===== config.mk =====
export PLATFORM = ihp-sg13g2
export DESIGN_NAME = alu_issue_queue
export DESIGN_NICKNAME = d
export VERILOG_FILES = /design/src/rtl/alu_issue_queue.sv
export SDC_FILE = /design/constraint.sdc
export NUM_CORES = 1
export LEC_CHECK = 0
export BUFFER_PORTS_ARGS = -buffer_cell sg13g2_buf_2
export CAP_MARGIN = 5
export CORE_MARGIN = 24
export CORE_UTILIZATION = 31
export DETAILED_ROUTE_END_ITERATION = 8
export GPL_TIMING_DRIVEN = 1
export PLACE_DENSITY_LB_ADDON = 0.3
export REMOVE_ABC_BUFFERS = 1
export SLEW_MARGIN = 20
export SYNTH_ARGS = -nofsm -noshare
export SYNTH_HDL_FRONTEND = slang
export SYNTH_SLANG_ARGS = --single-unit

===== constraint.sdc =====
create_clock -name clk -period 2.3 [get_ports clk]
set_clock_uncertainty 0.05 [all_clocks]
set_input_delay 0.23 -clock clk [delete_from_list [all_inputs] [get_ports clk]]
set_output_delay 0.23 -clock clk [all_outputs]
set_load 0.05 [all_outputs]

===== src/rtl/alu_issue_queue.sv =====
// Issue stage for templatized_alu: buffers requests, issues them with a result-slot credit, returns tagged results.
// Optional flush input enabled by defining ALU_ISSUE_QUEUE_FLUSH_EN.
module alu_issue_queue #(
  parameter int WIDTH     = 32,
  parameter int OP_W      = 4,
  parameter int TAG_W     = 4,
  parameter int DEPTH     = 4,
  parameter int RES_DEPTH = 2
) (
  input  logic                       clk,
  input  logic                       rst,
`ifdef ALU_ISSUE_QUEUE_FLUSH_EN
  input  logic                       flush,
`endif
  input  logic                       in_valid,
  output logic                       in_ready,
  input  logic [WIDTH-1:0]           in_a,
  input  logic [WIDTH-1:0]           in_b,
  input  logic [OP_W-1:0]            in_op,
  input  logic [TAG_W-1:0]           in_tag,
  output logic [WIDTH-1:0]           alu_a,
  output logic [WIDTH-1:0]           alu_b,
  output logic [OP_W-1:0]            alu_op,
  input  logic [WIDTH-1:0]           alu_out,
  output logic                       res_valid,
  input  logic                       res_ready,
  output logic [WIDTH-1:0]           res_data,
  output logic [TAG_W-1:0]           res_tag,
  output logic [$clog2(DEPTH+1)-1:0] cmd_count
);

  localparam int PW  = $clog2(DEPTH);
  localparam int RPW = $clog2(RES_DEPTH);
  localparam int CW  = $clog2(DEPTH+1);
  localparam int RCW = $clog2(RES_DEPTH+1);

  logic [WIDTH-1:0] r_cmd_a   [DEPTH];
  logic [WIDTH-1:0] r_cmd_b   [DEPTH];
  logic [OP_W-1:0]  r_cmd_op  [DEPTH];
  logic [TAG_W-1:0] r_cmd_tag [DEPTH];
  logic [PW-1:0]    r_wr_ptr;
  logic [PW-1:0]    r_rd_ptr;
  logic [CW-1:0]    r_cmd_count;

  logic [WIDTH-1:0] r_res_data [RES_DEPTH];
  logic [TAG_W-1:0] r_res_tag  [RES_DEPTH];
  logic [RPW-1:0]   r_res_wr;
  logic [RPW-1:0]   r_res_rd;
  logic [RCW-1:0]   r_res_count;

  logic             r_pipe_valid;
  logic [TAG_W-1:0] r_pipe_tag;
  logic [OP_W-1:0]  r_alu_op;

  logic             w_flush;
  logic             w_push;
  logic             w_cmd_nonempty;
  logic             w_issue;
  logic             w_res_push;
  logic             w_res_pop;
  logic [RCW:0]     w_credit_sum;

`ifdef ALU_ISSUE_QUEUE_FLUSH_EN
  assign w_flush = flush;
`else
  assign w_flush = 1'b0;
`endif

  assign in_ready       = !rst && !w_flush && (r_cmd_count != CW'(DEPTH));
  assign w_push         = in_valid && in_ready;
  assign w_cmd_nonempty = (r_cmd_count != '0);
  assign cmd_count      = rst ? '0 : r_cmd_count;

  // Slots already promised: buffered results minus the one leaving now, plus the op in the ALU.
  assign w_res_pop    = res_valid && res_ready;
  assign w_credit_sum = {1'b0, r_res_count} - {{RCW{1'b0}}, w_res_pop}
                      + {{RCW{1'b0}}, r_pipe_valid};
  assign w_issue      = w_cmd_nonempty && !w_flush && (w_credit_sum < (RCW+1)'(RES_DEPTH));
  assign w_res_push   = r_pipe_valid && !w_flush;

  assign alu_a  = w_cmd_nonempty ? r_cmd_a[r_rd_ptr] : '0;
  assign alu_b  = w_cmd_nonempty ? r_cmd_b[r_rd_ptr] : '0;
  assign alu_op = r_alu_op;

  assign res_valid = !rst && (r_res_count != '0);
  assign res_data  = r_res_data[r_res_rd];
  assign res_tag   = r_res_tag[r_res_rd];

  always_ff @(posedge clk) begin
    if (w_push) begin
      r_cmd_a[r_wr_ptr]   <= in_a;
      r_cmd_b[r_wr_ptr]   <= in_b;
      r_cmd_op[r_wr_ptr]  <= in_op;
      r_cmd_tag[r_wr_ptr] <= in_tag;
    end
    if (!rst && w_res_push) begin
      r_res_data[r_res_wr] <= alu_out;
      r_res_tag[r_res_wr]  <= r_pipe_tag;
    end
  end

  always_ff @(posedge clk) begin
    if (rst) begin
      r_wr_ptr     <= '0;
      r_rd_ptr     <= '0;
      r_cmd_count  <= '0;
      r_res_wr     <= '0;
      r_res_rd     <= '0;
      r_res_count  <= '0;
      r_pipe_valid <= 1'b0;
      r_pipe_tag   <= '0;
      r_alu_op     <= '0;
    end else begin
      if (w_flush) begin
        r_wr_ptr    <= '0;
        r_rd_ptr    <= '0;
        r_cmd_count <= '0;
      end else begin
        if (w_push)  r_wr_ptr <= r_wr_ptr + PW'(1);
        if (w_issue) r_rd_ptr <= r_rd_ptr + PW'(1);
        r_cmd_count <= r_cmd_count + CW'(w_push) - CW'(w_issue);
      end
      r_pipe_valid <= w_issue;
      if (w_issue) begin
        r_alu_op   <= r_cmd_op[r_rd_ptr];
        r_pipe_tag <= r_cmd_tag[r_rd_ptr];
      end
      if (w_res_push) r_res_wr <= r_res_wr + RPW'(1);
      if (w_res_pop)  r_res_rd <= r_res_rd + RPW'(1);
      r_res_count <= r_res_count + RCW'(w_res_push) - RCW'(w_res_pop);
    end
  end

endmodule


==> reports/results.ini <==
[status]
status = complete, no violations

[floorplanning]
count_of_boundary_i_o_pins = 217
dieWidth_um = 367
initial_utilization_pct = 31.5
taps = 0
core.rowCount = 83
die_h_um = 367
fp.dieArea_sq_um = 134000
floorplan.core_area_sq_um = 99800

[finish]
drive_above_1_share_pct = 16.5
multiInputGateArea_sq_um = 11400
seqCellArea_sq_um = 18800
fin_cells = 1792
fillerInstances = 6000
area_growth_syn_to_layout_pct = 22.2
finalNetCount = 1901
n_antenna_cell = 0

[sta]
period_minus_slack_ns = 1.91
setup_ws_ns = 0.395
tightest_slew_ns = 0.374
timing.slew.headroom_pct = 85.1
rsz_0062_raised_after_global_routing = false
fanout_violations = 0
maxSlewViolCount = 0
setup_viol_count_final = 0
min_period_over_period_pct = 82.8
hold_viol = 0
achievable-frequency_mhz = 525
setup_total_negative_slack_ns = 0

[cts]
ctsLongestPathBuffers = 3
cts-buffers-inserted = 57
clk_transition_reported_paths_ns = 0.03
cts-root-buf = sg13g2_buf_16
clock_sink_count = 383
ctsHoldBuffers = 0
htree_levels = 3
cts_tree = done
worstSkewPairLatency_ns = 0.28

[run]
drv.max_cap_violation_count = 0

[power_and_ir_drop]
leak_pwr_nw = 4080
power_per_cell_area_nw_per_um2 = 509
power.ir.vdd_worst_mv = 7.33
power_mw = 19.6

[logic_synthesis]
ys_seq_elements = 383
proportion_of_synthesized_chip_area_in_sequential_cells_pct = 59.6
syn_area_per_cell_sq_um = 28.6
synth.top_cell.area_share_pct = 59.6
synth_top_area_cell = sg13g2_dfrbpq_1
synth_top_flop_cell = sg13g2_dfrbpq_1
cell_area_after_synthesis_sq_um = 31500
synth.distinct_cells = 31
synth_instances = 1100
ys.warnings.count = 1
ys_top_cells_by_area = sg13g2_dfrbpq_1, sg13g2_mux2_1, sg13g2_mux4_1

[detailed_routing]
detail_route.iter0.violations = 297
via_count = 9808
avgViaCountPerCell = 5.47
drcViolationCount = 0
drt.antenna.violating_nets = 0
postRouteWirelength_um = 59600
post_drt_wl_per_cell_um = 33.2
first_pass_iters = 4

[global_route]
total_overflow_reported_by_the_global_router = 0
grt_antenna_before_repair = 0
grt_max_degree = 9
first_global_vias = 11300
first_pass_grt_wire_length_um = 87000
grt.total_usage_pct = 5.71

[hold_path]
source_of_the_worst_hold_timing_path = alu_out[15]
min_path_cells = 2
holdCritPathClass = in2reg
min_to = r_res_data[0][15]$_DFFE_PP_

[critical_path]
setup.worst_path.start_class = flip-flop
r2r.worst_path.cells = 8
cp_cell_sequence = buf_1 -> buf_2 -> mux4_1 -> nor2b_1 -> buf_2
delay_of_the_slowest_critical_path_stage_ns = 0.28
r2r_slack_ns = 0.55
reg2reg_capture_point = r_cmd_b[1][24]$_DFFE_PP_
timing_worst_setup_path_type = reg2out
timing.critical_path.required_ns = 2.02
regToRegStartpoint = r_cmd_count[0]$_SDFF_PP0_
endpoint_kind = primary output
timing.critical_path.arrival_ns = 1.63
crit_slowest_cell = sg13g2_buf_2
most_frequent_cp_cell = sg13g2_buf_2
critical_path.max_fanout = 8

[placed_design]
dp.final_hpwl_um = 45600
detailedPlace.worstSlack_ns = 0.408
io_buffers = 216
number_of_cells_after_detailed_placement = 1734
gp_congestion = 0.529

[through the flow]
stage               cell area, sq um  hold slack (ns)  utilization, %
finish                         38500           0.0958            38.5
global route                   38500           0.0432            38.5
CTS                            38500           0.0398            38.5
detailed placement             35900            0.259            35.9
global placement               35900            0.258            35.9
floorplan                      33000            0.231               -
[sequential cells by signal, summed over array words and instances (netlist names), named ones only]
register and cells:
r_pipe_tag 4, r_res_data 64, r_rd_ptr 2, r_cmd_tag 16, r_res_rd 1, r_wr_ptr 2, r_res_tag 8, r_cmd_count 3
r_res_count 2, r_cmd_op 16, r_pipe_valid 1, r_res_wr 1, r_cmd_a 128, alu_op 4, r_cmd_b 128
[cell type report]
type	instances	share of cell area [%]
flip-flops and latches	383	48.8
multi-input cells	628	29.7
tie cells	383	7.23
repair buffers	332	7.43
clock buffers	57	6.72
clock inverters	1	0.0142
inverters	8	0.113
[power breakdown]
| group | switching, mW | total, mW | internal, mW |
|---|---|---|---|
| logic | 1.27 | 2.77 | 1.49 |
| clock network | 1.96 | 5.57 | 3.61 |
| registers | 0.441 | 11.2 | 10.8 |
[critical path: cells and delay by family, from the launching register on]
family | cells | cell delay, ns
buf+inv | 3 | 0.71
mux | 1 | 0.21
simple gates | 1 | 0.15
flops | 1 | 0.27
[timing repair]
item | in CTS | in global routing
gates resized for setup | 0 | 1
setup endpoints to repair | 0 | 35
setup buffers | 0 | 0
hold endpoints to repair | 0 | 0
[synth_stat cells (all sizes together) (2+ instances only)]
cell type	instances
mux2	397
nand2b	9
inv	8
nand3	3
o21ai	7
nor3	4
xnor2	4
nand4	3
a21oi	18
nand3b	2
nor4	2
or2	2
nand2	13
buf	80
nor2b	68
nor2	16
a21o	4
dfrbpq	383
mux4	72
[cells in the final DEF (no fill, tap or decap), types with 3 or more instances in the layout]
| master | instances |
|---|---|
| sg13g2_buf_2 | 230 |
| sg13g2_nand2b_1 | 9 |
| sg13g2_nand4_1 | 3 |
| sg13g2_dfrbpq_1 | 383 |
| sg13g2_nand2_1 | 13 |
| sg13g2_buf_16 | 57 |
| sg13g2_nand3_1 | 3 |
| sg13g2_a21oi_1 | 16 |
| sg13g2_nor2_1 | 15 |
| sg13g2_mux4_1 | 72 |
| sg13g2_inv_1 | 9 |
| sg13g2_buf_1 | 99 |
| sg13g2_o21ai_1 | 7 |
| sg13g2_mux2_1 | 397 |
| sg13g2_nor2b_1 | 68 |
| sg13g2_xnor2_1 | 4 |
| sg13g2_tiehi | 383 |
| sg13g2_a21o_1 | 4 |
[per-layer routing]
metal	routed length [um]	part of all wire (%)	vias to the layer above	track usage (%)
Metal5	0	0	-	0
Metal4	51	0.086	0	0
Metal3	30400	51	15	10.6
Metal2	29100	49	4409	12.3
Metal1	-	-	5384	-
[cell families after synthesis]
kind of cell / Yosys count / synth area share, %
XOR/XNOR: 5 / 0.231
AND/OR/NAND/NOR: 124 / 3.51
flip-flops: 383 / 59.6
buffers and inverters: 88 / 4.04
AO/OA/AOI/OAI: 30 / 0.963
multiplexers: 469 / 31.6
other: 1 / 0.0231
[worst max path at each step]
| stage | startpoint | to | slack, ns | cells past startpoint |
|---|---|---|---|---|
| final | flip-flop | alu_a[27] | 0.39 | 5 |
| after global routing | r_cmd_count[1]$_SDFF_PP0_ | alu_a[28] | 0.19 | 5 |
| after detailed placement | r_cmd_count[1]$_SDFF_PP0_ | alu_a[28] | 0.41 | 5 |
| after floorplan | r_cmd_count[0]$_SDFF_PP0_ | r_cmd_a[2][0]$_DFFE_PP_ | -1.89 | 4 |
| after global placement | r_cmd_count[1]$_SDFF_PP0_ | alu_a[28] | 0.38 | 5 |
| after CTS | r_cmd_count[1]$_SDFF_PP0_ | alu_a[28] | 0.05 | 5 |
Note: power is estimated with default switching activity, not from simulation.
